## src/rtl/bt656_line_extractor_if.sv

```systemverilog
// Byte-stream in / line-FIFO write port and status bundle for the BT.656 line extractor.
// master = extractor side, slave = stream source / FIFO / status observer.
interface bt656_line_extractor_if #(
  parameter int unsigned LINE_NUM_WIDTH = 10
);
  logic [7:0]                data_in;
  logic                      full;
  logic [7:0]                data_out;
  logic                      write;
  logic                      field;
  logic                      vblank;
  logic [LINE_NUM_WIDTH-1:0] line_num;
  logic                      line_start;
  logic                      sync_err;
  logic                      short_line;
  logic                      overflow;

  modport master (
    input  data_in, full,
    output data_out, write, field, vblank, line_num,
           line_start, sync_err, short_line, overflow
  );

  modport slave (
    output data_in, full,
    input  data_out, write, field, vblank, line_num,
           line_start, sync_err, short_line, overflow
  );
endinterface

```

## src/rtl/bt656_line_extractor.sv

```systemverilog
// Parses a BT.656 byte stream, validates XY headers and forwards one line of
// active-video bytes per active SAV to the line FIFO write port.
module bt656_line_extractor #(
  parameter int unsigned LINE_BYTES     = 1440,
  parameter int unsigned LINE_NUM_WIDTH = 10
) (
  input logic                    clock,
  input logic                    reset,
  bt656_line_extractor_if.master bus
);

  localparam int unsigned CNT_W = (LINE_BYTES > 1) ? $clog2(LINE_BYTES) : 1;
  localparam logic [CNT_W-1:0] LAST_BYTE = CNT_W'(LINE_BYTES - 1);

  typedef enum logic [2:0] {
    SEARCH,
    HDR1,
    HDR2,
    HDR3,
    ACTIVE
  } state_e;

  state_e                    state_q, state_d;
  logic [LINE_NUM_WIDTH-1:0] next_line_q, next_line_d;
  logic [LINE_NUM_WIDTH-1:0] line_num_q, line_num_d;
  logic [CNT_W-1:0]          byte_cnt_q, byte_cnt_d;
  logic [7:0]                data_out_q, data_out_d;
  logic                      write_q, write_d;
  logic                      field_q, field_d;
  logic                      vblank_q, vblank_d;
  logic                      line_start_q, line_start_d;
  logic                      sync_err_q, sync_err_d;
  logic                      short_line_q, short_line_d;
  logic                      overflow_q, overflow_d;

  logic is_ff_c, is_00_c;
  logic xy_f_c, xy_v_c, xy_h_c, xy_ok_c;

  // XY = {1, F, V, H, P3, P2, P1, P0}; protection bits must match F/V/H
  always_comb begin
    is_ff_c = (bus.data_in == 8'hFF);
    is_00_c = (bus.data_in == 8'h00);
    xy_f_c  = bus.data_in[6];
    xy_v_c  = bus.data_in[5];
    xy_h_c  = bus.data_in[4];
    xy_ok_c = bus.data_in[7]
            & (bus.data_in[3] == (xy_v_c ^ xy_h_c))
            & (bus.data_in[2] == (xy_f_c ^ xy_h_c))
            & (bus.data_in[1] == (xy_f_c ^ xy_v_c))
            & (bus.data_in[0] == (xy_f_c ^ xy_v_c ^ xy_h_c));
  end

  always_comb begin
    state_d      = state_q;
    next_line_d  = next_line_q;
    line_num_d   = line_num_q;
    byte_cnt_d   = byte_cnt_q;
    data_out_d   = data_out_q;
    field_d      = field_q;
    vblank_d     = vblank_q;
    overflow_d   = overflow_q;
    write_d      = 1'b0;
    line_start_d = 1'b0;
    sync_err_d   = 1'b0;
    short_line_d = 1'b0;

    case (state_q)
      SEARCH: begin
        if (is_ff_c) state_d = HDR1;
      end
      HDR1: begin
        if (is_00_c)      state_d = HDR2;
        else if (is_ff_c) state_d = HDR1;
        else              state_d = SEARCH;
      end
      HDR2: begin
        if (is_00_c)      state_d = HDR3;
        else if (is_ff_c) state_d = HDR1;
        else              state_d = SEARCH;
      end
      HDR3: begin
        state_d = SEARCH;
        if (!xy_ok_c) begin
          sync_err_d = 1'b1;
        end else begin
          field_d  = xy_f_c;
          vblank_d = xy_v_c;
          if (xy_v_c) next_line_d = '0;
          if (!xy_h_c && !xy_v_c) begin
            line_num_d  = next_line_q;
            next_line_d = next_line_q + LINE_NUM_WIDTH'(1);
            byte_cnt_d  = '0;
            state_d     = ACTIVE;
          end
        end
      end
      ACTIVE: begin
        // An FF inside the line means a new header arrived before the line finished
        if (is_ff_c) begin
          short_line_d = 1'b1;
          state_d      = HDR1;
        end else begin
          data_out_d   = bus.data_in;
          line_start_d = (byte_cnt_q == '0);
          if (bus.full) overflow_d = 1'b1;
          else          write_d    = 1'b1;
          byte_cnt_d = byte_cnt_q + CNT_W'(1);
          if (byte_cnt_q == LAST_BYTE) state_d = SEARCH;
        end
      end
      default: state_d = SEARCH;
    endcase
  end

  always_ff @(posedge clock) begin
    if (reset) begin
      state_q      <= SEARCH;
      next_line_q  <= '0;
      line_num_q   <= '0;
      byte_cnt_q   <= '0;
      data_out_q   <= '0;
      write_q      <= 1'b0;
      field_q      <= 1'b0;
      vblank_q     <= 1'b1;
      line_start_q <= 1'b0;
      sync_err_q   <= 1'b0;
      short_line_q <= 1'b0;
      overflow_q   <= 1'b0;
    end else begin
      state_q      <= state_d;
      next_line_q  <= next_line_d;
      line_num_q   <= line_num_d;
      byte_cnt_q   <= byte_cnt_d;
      data_out_q   <= data_out_d;
      write_q      <= write_d;
      field_q      <= field_d;
      vblank_q     <= vblank_d;
      line_start_q <= line_start_d;
      sync_err_q   <= sync_err_d;
      short_line_q <= short_line_d;
      overflow_q   <= overflow_d;
    end
  end

  assign bus.data_out   = data_out_q;
  assign bus.write      = write_q;
  assign bus.field      = field_q;
  assign bus.vblank     = vblank_q;
  assign bus.line_num   = line_num_q;
  assign bus.line_start = line_start_q;
  assign bus.sync_err   = sync_err_q;
  assign bus.short_line = short_line_q;
  assign bus.overflow   = overflow_q;

endmodule

```

## src/flat_wrapper.sv

```systemverilog
// flat-port wrapper written by rule: the top's interface ports become plain ports
module bt656_line_extractor_flat 
#(
  parameter int unsigned LINE_BYTES     = 1440,
  parameter int unsigned LINE_NUM_WIDTH = 10
)
  (clock, reset, bus_data_in, bus_full, bus_data_out, bus_write, bus_field, bus_vblank, bus_line_num, bus_line_start, bus_sync_err, bus_short_line, bus_overflow);
  bt656_line_extractor_if #(.LINE_NUM_WIDTH(LINE_NUM_WIDTH)) bus_i ();
  input logic clock;
  input logic reset;
  input wire logic [$bits(bus_i.data_in)-1:0] bus_data_in;
  input wire logic [$bits(bus_i.full)-1:0] bus_full;
  output wire logic [$bits(bus_i.data_out)-1:0] bus_data_out;
  output wire logic [$bits(bus_i.write)-1:0] bus_write;
  output wire logic [$bits(bus_i.field)-1:0] bus_field;
  output wire logic [$bits(bus_i.vblank)-1:0] bus_vblank;
  output wire logic [$bits(bus_i.line_num)-1:0] bus_line_num;
  output wire logic [$bits(bus_i.line_start)-1:0] bus_line_start;
  output wire logic [$bits(bus_i.sync_err)-1:0] bus_sync_err;
  output wire logic [$bits(bus_i.short_line)-1:0] bus_short_line;
  output wire logic [$bits(bus_i.overflow)-1:0] bus_overflow;
  assign bus_i.data_in = bus_data_in;
  assign bus_i.full = bus_full;
  assign bus_data_out = bus_i.data_out;
  assign bus_write = bus_i.write;
  assign bus_field = bus_i.field;
  assign bus_vblank = bus_i.vblank;
  assign bus_line_num = bus_i.line_num;
  assign bus_line_start = bus_i.line_start;
  assign bus_sync_err = bus_i.sync_err;
  assign bus_short_line = bus_i.short_line;
  assign bus_overflow = bus_i.overflow;
  bt656_line_extractor #(.LINE_BYTES(LINE_BYTES), .LINE_NUM_WIDTH(LINE_NUM_WIDTH)) u_core (.clock(clock), .reset(reset), .bus(bus_i));
endmodule
```

## config.mk

```make
export PLATFORM = asap7
export DESIGN_NAME = bt656_line_extractor_flat
export DESIGN_NICKNAME = d
export VERILOG_FILES = /design/src/rtl/bt656_line_extractor_if.sv /design/src/rtl/bt656_line_extractor.sv /design/src/flat_wrapper.sv
export SDC_FILE = /design/constraint.sdc
export NUM_CORES = 1
export LEC_CHECK = 0
export ABC_AREA = 1
export BUFFER_PORTS_ARGS = -buffer_cell BUFx2_ASAP7_75t_R
export CAP_MARGIN = 10
export CELL_PAD_IN_SITES_DETAIL_PLACEMENT = 1
export CELL_PAD_IN_SITES_GLOBAL_PLACEMENT = 1
export CORE_MARGIN = 2.5
export CORE_UTILIZATION = 47
export CORNER = TC
export DETAILED_ROUTE_END_ITERATION = 10
export PLACE_DENSITY = 0.88
export SETUP_SLACK_MARGIN = 2.0
export SYNTH_ARGS = -nofsm -noshare
export SYNTH_HDL_FRONTEND = slang
export SYNTH_SLANG_ARGS = --single-unit
```

## constraint.sdc

```tcl
# times in ps, capacitances in fF
create_clock -name clock -period 330 [get_ports clock]
set_clock_uncertainty 5 [all_clocks]
set_input_delay 49.5 -clock clock [delete_from_list [all_inputs] [get_ports clock]]
set_output_delay 49.5 -clock clock [all_outputs]
set_load 1 [all_outputs]
```

== Yosys cells after proc, flatten, opt, wreduce, memory -nomap -nowiden ==
Index checks and enable logic that the tools add are counted.

* Output and inout bits: 25
* Input bits: 11
* Register bits: 49
* Word-level logic and storage cells: 76

* Bitwise logic cells: 11
* Reductions and logical operators: 18
* Equal/unequal tests: 15
* Add/subtract/negate cells: 2
* Mux-type cells: 18

{| class="wikitable"
|+ Operators by type and width
! cell !! count
|-
| $mux W11 || 3
|-
| $pmux W11 S2 || 1
|-
| $mux W3 || 7
|-
| $mux W10 || 2
|-
| $pmux W3 S5 || 1
|-
| $add A11 B1 Y11 const B || 1
|-
| $eq A11 B11 Y1 const B || 1
|-
| $logic_not A11 Y1 || 1
|-
| $add A10 B1 Y10 const B || 1
|-
| $reduce_and A3 Y1 || 3
|-
| $eq A8 B8 Y1 const B || 1
|-
| $logic_not A8 Y1 || 1
|-
| $eq A3 B2 Y1 const B || 2
|-
| $ne A2 B1 Y1 const B || 3
|-
| $reduce_and A2 Y1 || 3
|-
| $and A1 B1 Y1 || 4
|-
| $eq A1 B1 Y1 || 4
|-
| $mux W1 || 4
|-
| $reduce_and A4 Y1 || 1
|-
| $reduce_bool A2 Y1 || 2
|-
| $reduce_or A2 Y1 || 2
|-
| $xor A1 B1 Y1 || 4
|-
| $eq A3 B1 Y1 const B || 1
|-
| $eq A3 B3 Y1 const B || 1
|-
| 7 further kinds || 10
|}

== Longest topological paths before layout ==
Gate-level depths: netlist of the first run.

* Word-level depth: 8
* Depth in mapped cells: 10
* Mapped depth without buffers: 9

== Least setup slack after synthesis of the first run ==
Ideal clock, no wire load.

* Path kind: input -> register
* Start point: in bus_data_in[5]
* End point: reg u_core.byte_cnt_q[2]
* Arrival: 250.9 ps
* Library setup time: 21.0 ps
* Cell stages on the path: 10
* Buffers on the path: 2
* Path slack: 53.1 ps
* Required time: 304.0 ps
* Cells stage by stage: BUFx6f -> XNOR2x2 -> XOR2x2 -> NAND2x2 -> INVx4 -> NAND2x1 -> AOI21x1 -> BUFx6f -> NOR2x1 -> AOI21x1

* Longest elaborated chain between the ends: 8
* Elaborated cells between the ends (all ways): 17
* Those cells by class: eq/ne (7); bitwise (7); reduce/logical (3)

{| class="wikitable"
|+ RTL lines
! element !! RTL line !! source
|-
| from (decl) || flat_wrapper.sv:11 || <nowiki>input wire logic [$bits(bus_i.data_in)-1:0] bus_data_in;</nowiki>
|-
| $xor A1 B1 Y1 || bt656_line_extractor.sv:47 || <nowiki>& (bus.data_in[3] == (xy_v_c ^ xy_h_c))</nowiki>
|-
| $eq A1 B1 Y1 || bt656_line_extractor.sv:47 ||
|-
| $and A1 B1 Y1 || bt656_line_extractor.sv:47 ||
|-
| $and A1 B1 Y1 || bt656_line_extractor.sv:48 || <nowiki>& (bus.data_in[2] == (xy_f_c ^ xy_h_c))</nowiki>
|-
| $and A1 B1 Y1 || bt656_line_extractor.sv:49 || <nowiki>& (bus.data_in[1] == (xy_f_c ^ xy_v_c))</nowiki>
|-
| $and A1 B1 Y1 || bt656_line_extractor.sv:50 || <nowiki>& (bus.data_in[0] == (xy_f_c ^ xy_v_c ^ xy_h_c));</nowiki>
|-
| $ne A2 B1 Y1 (no line) || n/a ||
|-
| $reduce_and A4 Y1 (no line) (*) || n/a ||
|-
| to (signal assigned) || bt656_line_extractor.sv:133 || <nowiki>byte_cnt_q <= byte_cnt_d;</nowiki>
|-
| to (decl) || bt656_line_extractor.sv:26 || <nowiki>logic [CNT_W-1:0] byte_cnt_q, byte_cnt_d;</nowiki>
|}

Every way passes the cells marked *; elsewhere a longest branch is shown, timed or not.
A chain may end at the register's enable or synchronous reset.

== Worst setup path after layout of the first run ==
* Start point: reg u_core.next_line_q[0]
* End point: reg u_core.next_line_q[7]

* Longest elaborated chain between the ends: 2

{| class="wikitable"
|+ RTL lines
! element !! RTL line !! source
|-
| from (decl) || bt656_line_extractor.sv:24 || <nowiki>logic [LINE_NUM_WIDTH-1:0] next_line_q, next_line_d;</nowiki>
|-
| from (signal assigned) || bt656_line_extractor.sv:131 || <nowiki>next_line_q <= next_line_d;</nowiki>
|-
| $add A10 B1 Y10 || bt656_line_extractor.sv:91 || <nowiki>next_line_d = next_line_q + LINE_NUM_WIDTH'(1);</nowiki>
|-
| $mux W10 || bt656_line_extractor.sv:89 || <nowiki>if (!xy_h_c && !xy_v_c) begin</nowiki>
|}

No other way between the ends.

==> flow_summary.yaml, run 1 <==
routing:
  final_antenna_net_count: 0
  vias_per_cell: 6.345
  wl_m2_um: 321
  vias: 3020
  finalWirelength_um: 881
  initialDrtViolationCount: 61
  drc: 0
  firstDrtPassIters: 2
  m4_length_um: 49
  wire_per_inst_um: 1.851
  wl_m3_um: 468
job:
  maxCapViolations: 0
critical_path:
  cp.required_ps: 367
  worstPathBufferInverterCount: 0
  cpPeakStageDelay_ps: 79
  cp_top_family: "simple AND/OR/NAND/NOR gates"
  slowest_stage: "DFFHQNx1"
  crit_type: "reg -> reg"
  critPathCaptureType: "flop"
  worst_setup_path_start_kind: "flop"
  cpMostUsedCell: "NOR2x1"
  crit_arrival_ps: 340
  crit_chain: "NOR2x1, NAND2x1, NOR2x1, NAND2x1, XOR2x2, NOR2x1, NAND3x1, AOI21x1"
  cp_max_fo: 6
clock_tree:
  cts_root_buf: "BUFx2"
  cts_tree: "built"
  htree_levels: 2
  cts.clk_slew.worst_paths_ps: 43
  insertion_delay_ps: 57
  numCtsBuffers: 5
  cts_buffer_depth: 2
  cts_resized: 0
  cts_hold_buf: 0
  cts.sinks: 49
  postCtsSetupBuffers: 0
global_route:
  grt_max_degree: 28
  grt_pass1_vias: 3074
  grtUsageTotal_pct: 5.016
  grt_pass1_wl_mm: 1.436
  grt_overflow: 0
final_layout:
  antennaDiodeCount: 0
  multiInputGateArea_um2: 25.89
  layout_commonest_cell: "INVx1"
  seq_area_um2: 14.29
  layout-drive-gt1-share_pct: 26.11
  layout.nets: 417
  final_cell_mix: "67 x INVx1, 49 x DFFHQNx1, 46 x NOR2x1, 42 x BUFx2, 33 x NAND2x1"
  num-fill-cells: 670
  final_util_pct: 54.14
  syn2layout_area_growth_pct: 10.89
timing:
  max_freq_mhz: 3296
  fin_setup_tns_ps: 0
  setup_viol_count_final: 0
  hold_viol: 0
  fin_crit_sh_pct: 91.95
  period_minus_slack_ps: 303.4
  worst_slew_margin_rel_pct: 63.78
  tightest_slew_ps: 115.9
  maxSlewViolCount: 0
  rsz0062_at_grt: "false"
floorplan:
  fp.coreArea_um2: 91.85
  rows: 35
  io_pins: 36
  initial_utilization_pct: 48.83
  fp.dieW_um: 14.77
  die_height_um: 14.77
  die-area_um2: 218.1
synth:
  syn-num-nets: 378
  synth_area_um2: 44.85
  yosysWarnings: 1
  yosysSeqAreaShare_pct: 31.86
  synth.distinct_cells: 32
  synthArstFlopShare_pct: 0
  ys_ff_latch: 49
  synth_flop_cell: "DFFHQNx1"
  avgSynthCellArea_um2: 0.1222
  syn_inst: 367
placement:
  dpl.hpwl_um: 686.9
  port_buffers: 35
  gp_congestion: 0.5075
power:
  p_int_uw: 207.6
  pwr-share-clk_pct: 27.8
  switchingPower_uw: 74.58
  p_comb_share_pct: 10.6
  swShare_pct: 26.42
  power.density_nw_per_um2: 5676
  seqPwrFrac_pct: 61.6
  peakVddDrop_v: 0.001808
  leakage_uw: 0.04489
min_path:
  hold_path.class: "in -> reg"
run_status:
  status: "completed"
-- cell usage after synthesis, drive strengths merged (6+ instances only) --
| master | count | area share, % |
|---|---|---|
| OA211 | 8 | 2.1 |
| NAND3 | 14 | 5.0 |
| NAND2 | 35 | 7.1 |
| AOI21 | 30 | 7.8 |
| BUF | 15 | 3.4 |
| DFFHQN | 49 | 32 |
| OAI21 | 15 | 3.9 |
| XOR2 | 12 | 4.4 |
| AO21 | 12 | 2.3 |
| OR3 | 6 | 1.2 |
| AOI211 | 11 | 4.3 |
| OA21 | 9 | 2.0 |
| NOR2 | 46 | 9.0 |
| AND3 | 6 | 1.2 |
| INV | 70 | 7.0 |
| AND2 | 12 | 2.3 |
-- power groups by stage --
stage / Sequential (µW) / Combinational (µW) / Clock, µW
6_report: 174 / 29.9 / 78.5
5_1_grt: 174 / 31.2 / 84.4
4_1_cts: 174 / 29.9 / 79.9
3_5_place_dp: 182 / 29.8 / 0
3_3_place_gp: 182 / 29.3 / 0
2_1_floorplan: 182 / 25.1 / 0
-- per-stage QoR --
stage	cell area [µm²]	std cells	power [µW]	setup slack (ps)	hold slack, ps
2_1_floorplan	44.85	367	207.3	53.07	51.45
3_3_place_gp	49.11	468	211.4	27.53	53.42
3_5_place_dp	49.11	468	211.9	22.45	55.04
4_1_cts	49.66	475	283.7	27.83	1.181
5_1_grt	49.73	476	289.5	14.12	4.050
6_report	49.73	476	282.3	26.56	4.352
-- final timing paths --
check                   startpoint                      to  slack [ps]  depth (start not counted)
max          u_core.next_line_q[0]   u_core.next_line_q[7]          27                          8
min reg2reg  u_core.next_line_q[7]  u_core.bus.line_num[7]          53                          1
min                          reset    u_core.byte_cnt_q[9]           4                          2
max reg2reg  u_core.next_line_q[0]   u_core.next_line_q[7]          27                          8
-- flip-flops by register name (all words and copies together), names as in the netlist, 3 cells and up --
signal / cells
u_core.byte_cnt_q: 11
u_core.next_line_q: 10
u_core.bus.line_num: 10
u_core.state_q: 3
u_core.bus.data_out: 8
-- metal layers --
layer,GRT usage [%],part of all wire [%],vias to the layer above
M7,0,0,-
M4,1.354,5.6,33
M3,11.20,53,90
M1,-,-,1242
M5,1.696,4.8,0
M6,0,0,0
M2,9.839,36,1655
-- cells by family after synthesis --
kind of cell	synth area share, %
buffers and inverters	10.40
flip-flops	31.86
AND/OR/NAND/NOR	29.49
XOR/XNOR	5.787
AO/OA/AOI/OAI	22.46
-- cell type report --
cell class,instances,area share (%)
Multi-Input combinational cell,233,52.07
Sequential cell,49,28.73
Timing Repair Buffer,47,7.681
Inverter,70,6.303
Tap cell,70,4.104
Clock buffer,7,1.114
(Power assumes the default switching activity.)
==> run 2: changes to the inputs <==
--- a/config.mk
+++ b/config.mk
@@ -15,6 +15,7 @@
 export CORNER = TC
 export DETAILED_ROUTE_END_ITERATION = 10
 export PLACE_DENSITY = 0.88
+export RECOVER_POWER = 25
 export SETUP_SLACK_MARGIN = 2.0
 export SYNTH_ARGS = -nofsm -noshare
 export SYNTH_HDL_FRONTEND = slang
==> constraint.sdc (replaced) <==
# times in ps, capacitances in fF
create_clock -name clock -period 320 [get_ports clock]
set_clock_uncertainty 5 [all_clocks]
set_input_delay 48 -clock clock [delete_from_list [all_inputs] [get_ports clock]]
set_output_delay 48 -clock clock [all_outputs]
set_load 1 [all_outputs]
==> run 2 against run 1 <==
Net effect:
- critical path depth is the same
- global-route usage fell by 0.13 points
- flip-flop and latch count unchanged
- hold slack improved by 13 ps
- clock power is 43% higher
- combinational power is 3% higher
- design area rose by 1.0%
==> flow_summary.yaml, run 2 (same netlist as run 1, synthesis figures left out) <==
timing:
  max_freq_mhz: 3372
  fin_setup_tns_ps: 0
  rsz0062_at_grt: "false"
  worst_slew_margin_rel_pct: 62.57
  hold_slack_ps: 16.88
  setup_viol_count_final: 0
  hold_viol: 0
  period_minus_slack_ps: 296.6
  maxSlewViolCount: 0
  fin_crit_sh_pct: 92.68
  tightest_slew_ps: 119.8
floorplan:
  fp.dieW_um: 14.77
  die-area_um2: 218.1
  rows: 35
  io_pins: 36
  fp.coreArea_um2: 91.85
  die_height_um: 14.77
  initial_utilization_pct: 48.83
clock_tree:
  cts_resized: 0
  cts_root_buf: "BUFx2"
  cts_tree: "built"
  cts.sinks: 49
  cts_buffer_depth: 2
  cts.clk_slew.worst_paths_ps: 46
  numCtsBuffers: 5
  insertion_delay_ps: 58
  htree_levels: 2
critical_path:
  crit_type: "reg -> reg"
  crit_arrival_ps: 334
  worst_setup_path_start_kind: "flop"
  critPathCaptureType: "flop"
  cp.required_ps: 357
  cp_max_fo: 22
placement:
  place_inst: 468
  gp_congestion: 0.5220
  port_buffers: 35
  dpl.hpwl_um: 667
routing:
  firstDrtPassIters: 2
  final_antenna_net_count: 0
  vias: 2997
  finalWirelength_um: 857
  vias_per_cell: 6.257
  drc: 0
  wire_per_inst_um: 1.789
  initialDrtViolationCount: 57
final_layout:
  layout.nets: 419
  layout_commonest_cell: "INVx1"
  final_cell_mix: "67 x INVx1, 49 x DFFHQNx1, 46 x NOR2x1, 44 x BUFx2, 33 x NAND2x1"
  multiInputGateArea_um2: 25.89
  num-fill-cells: 673
  layout-drive-gt1-share_pct: 26.65
  final_cells: 479
  regMostFlops: "u_core.byte_cnt_q"
  seq_area_um2: 14.29
  final_util_pct: 54.68
  largest_register_ffs: 11
  syn2layout_area_growth_pct: 12.00
  antennaDiodeCount: 0
min_path:
  hold_path.class: "in -> reg"
global_route:
  grtUsageTotal_pct: 4.890
  grt_max_degree: 29
  grt_overflow: 0
  grt_pass1_wl_mm: 1.399
  grt_pass1_vias: 3011
power:
  power_uw: 322.1
  leakage_uw: 0.04564
  peakVddDrop_v: 0.003475
  power.density_nw_per_um2: 6413
run_status:
  status: "completed"
job:
  maxCapViolations: 0
-- run 2: cell types whose count changed in the layout (fill, tap and decap cells not counted) --
cell    previous run  this run
BUFx24             0         1
BUFx3              7         9
BUFx4f             1         0
BUFx2             42        44
BUFx6f             4         3
-- run 2: where the power goes --
group          leakage (µW)  switching [µW]  internal, µW
registers            0.0107          0.0167           179
logic                0.0337            20.5          10.2
clock network       0.00119            59.1          53.0
total                0.0456            79.6           243
-- run 2: through the flow --
step | cell area (µm²) | setup WS [ps]
6_report | 50.23 | 23.41
5_1_grt | 50.23 | 12.17
4_1_cts | 50.14 | 15.68
3_5_place_dp | 49.05 | 17.34
3_3_place_gp | 49.05 | 22.30
2_1_floorplan | 44.85 | 44.13
-- run 2: cell type report --
cell class	count	share of cell area (%)
sequential	49	28.45
clock buffer	8	1.887
multi-input combinational	233	51.55
tap	70	4.064
timing repair buffer	49	7.808
inverter	70	6.241
-- run 2: metal layers --
layer | up-vias | routed length (µm) | global-route usage [%]
M1 | 1246 | - | -
M2 | 1621 | 327 | 9.590
M3 | 97 | 439 | 10.93
M4 | 33 | 45 | 1.116
M5 | 0 | 44 | 1.845
M6 | 0 | 0 | 0
M7 | - | 0 | 0
-- run 2: path summary, 6_finish.rpt --
| path | from | end | slack [ps] | depth (start not counted) |
|---|---|---|---|---|
| setup / recovery | u_core.state_q[0] | u_core.bus.line_num[1] | 23 | 8 |
| hold / removal | bus_full | u_core.bus.write | 17 | 4 |
| setup reg to reg | u_core.state_q[0] | u_core.bus.line_num[1] | 23 | 8 |
| hold reg to reg | u_core.next_line_q[7] | u_core.bus.line_num[7] | 52 | 1 |
-- run 2: critical path, cell delays in order (launching register included) --
cell      delay (ps)
DFFHQNx1          70
INVx1             20
AND3x1            48
AND2x2            33
INVx1             15
NOR3x2            16
BUFx6f            28
NOR2x1            19
AOI211x1          16
-- run 2: repair_timing --
action,CTS,global route
hold buffers,2,0
setup buffers,0,1
setup endpoints to repair,0,1
endpoints found under the hold margin,3,0
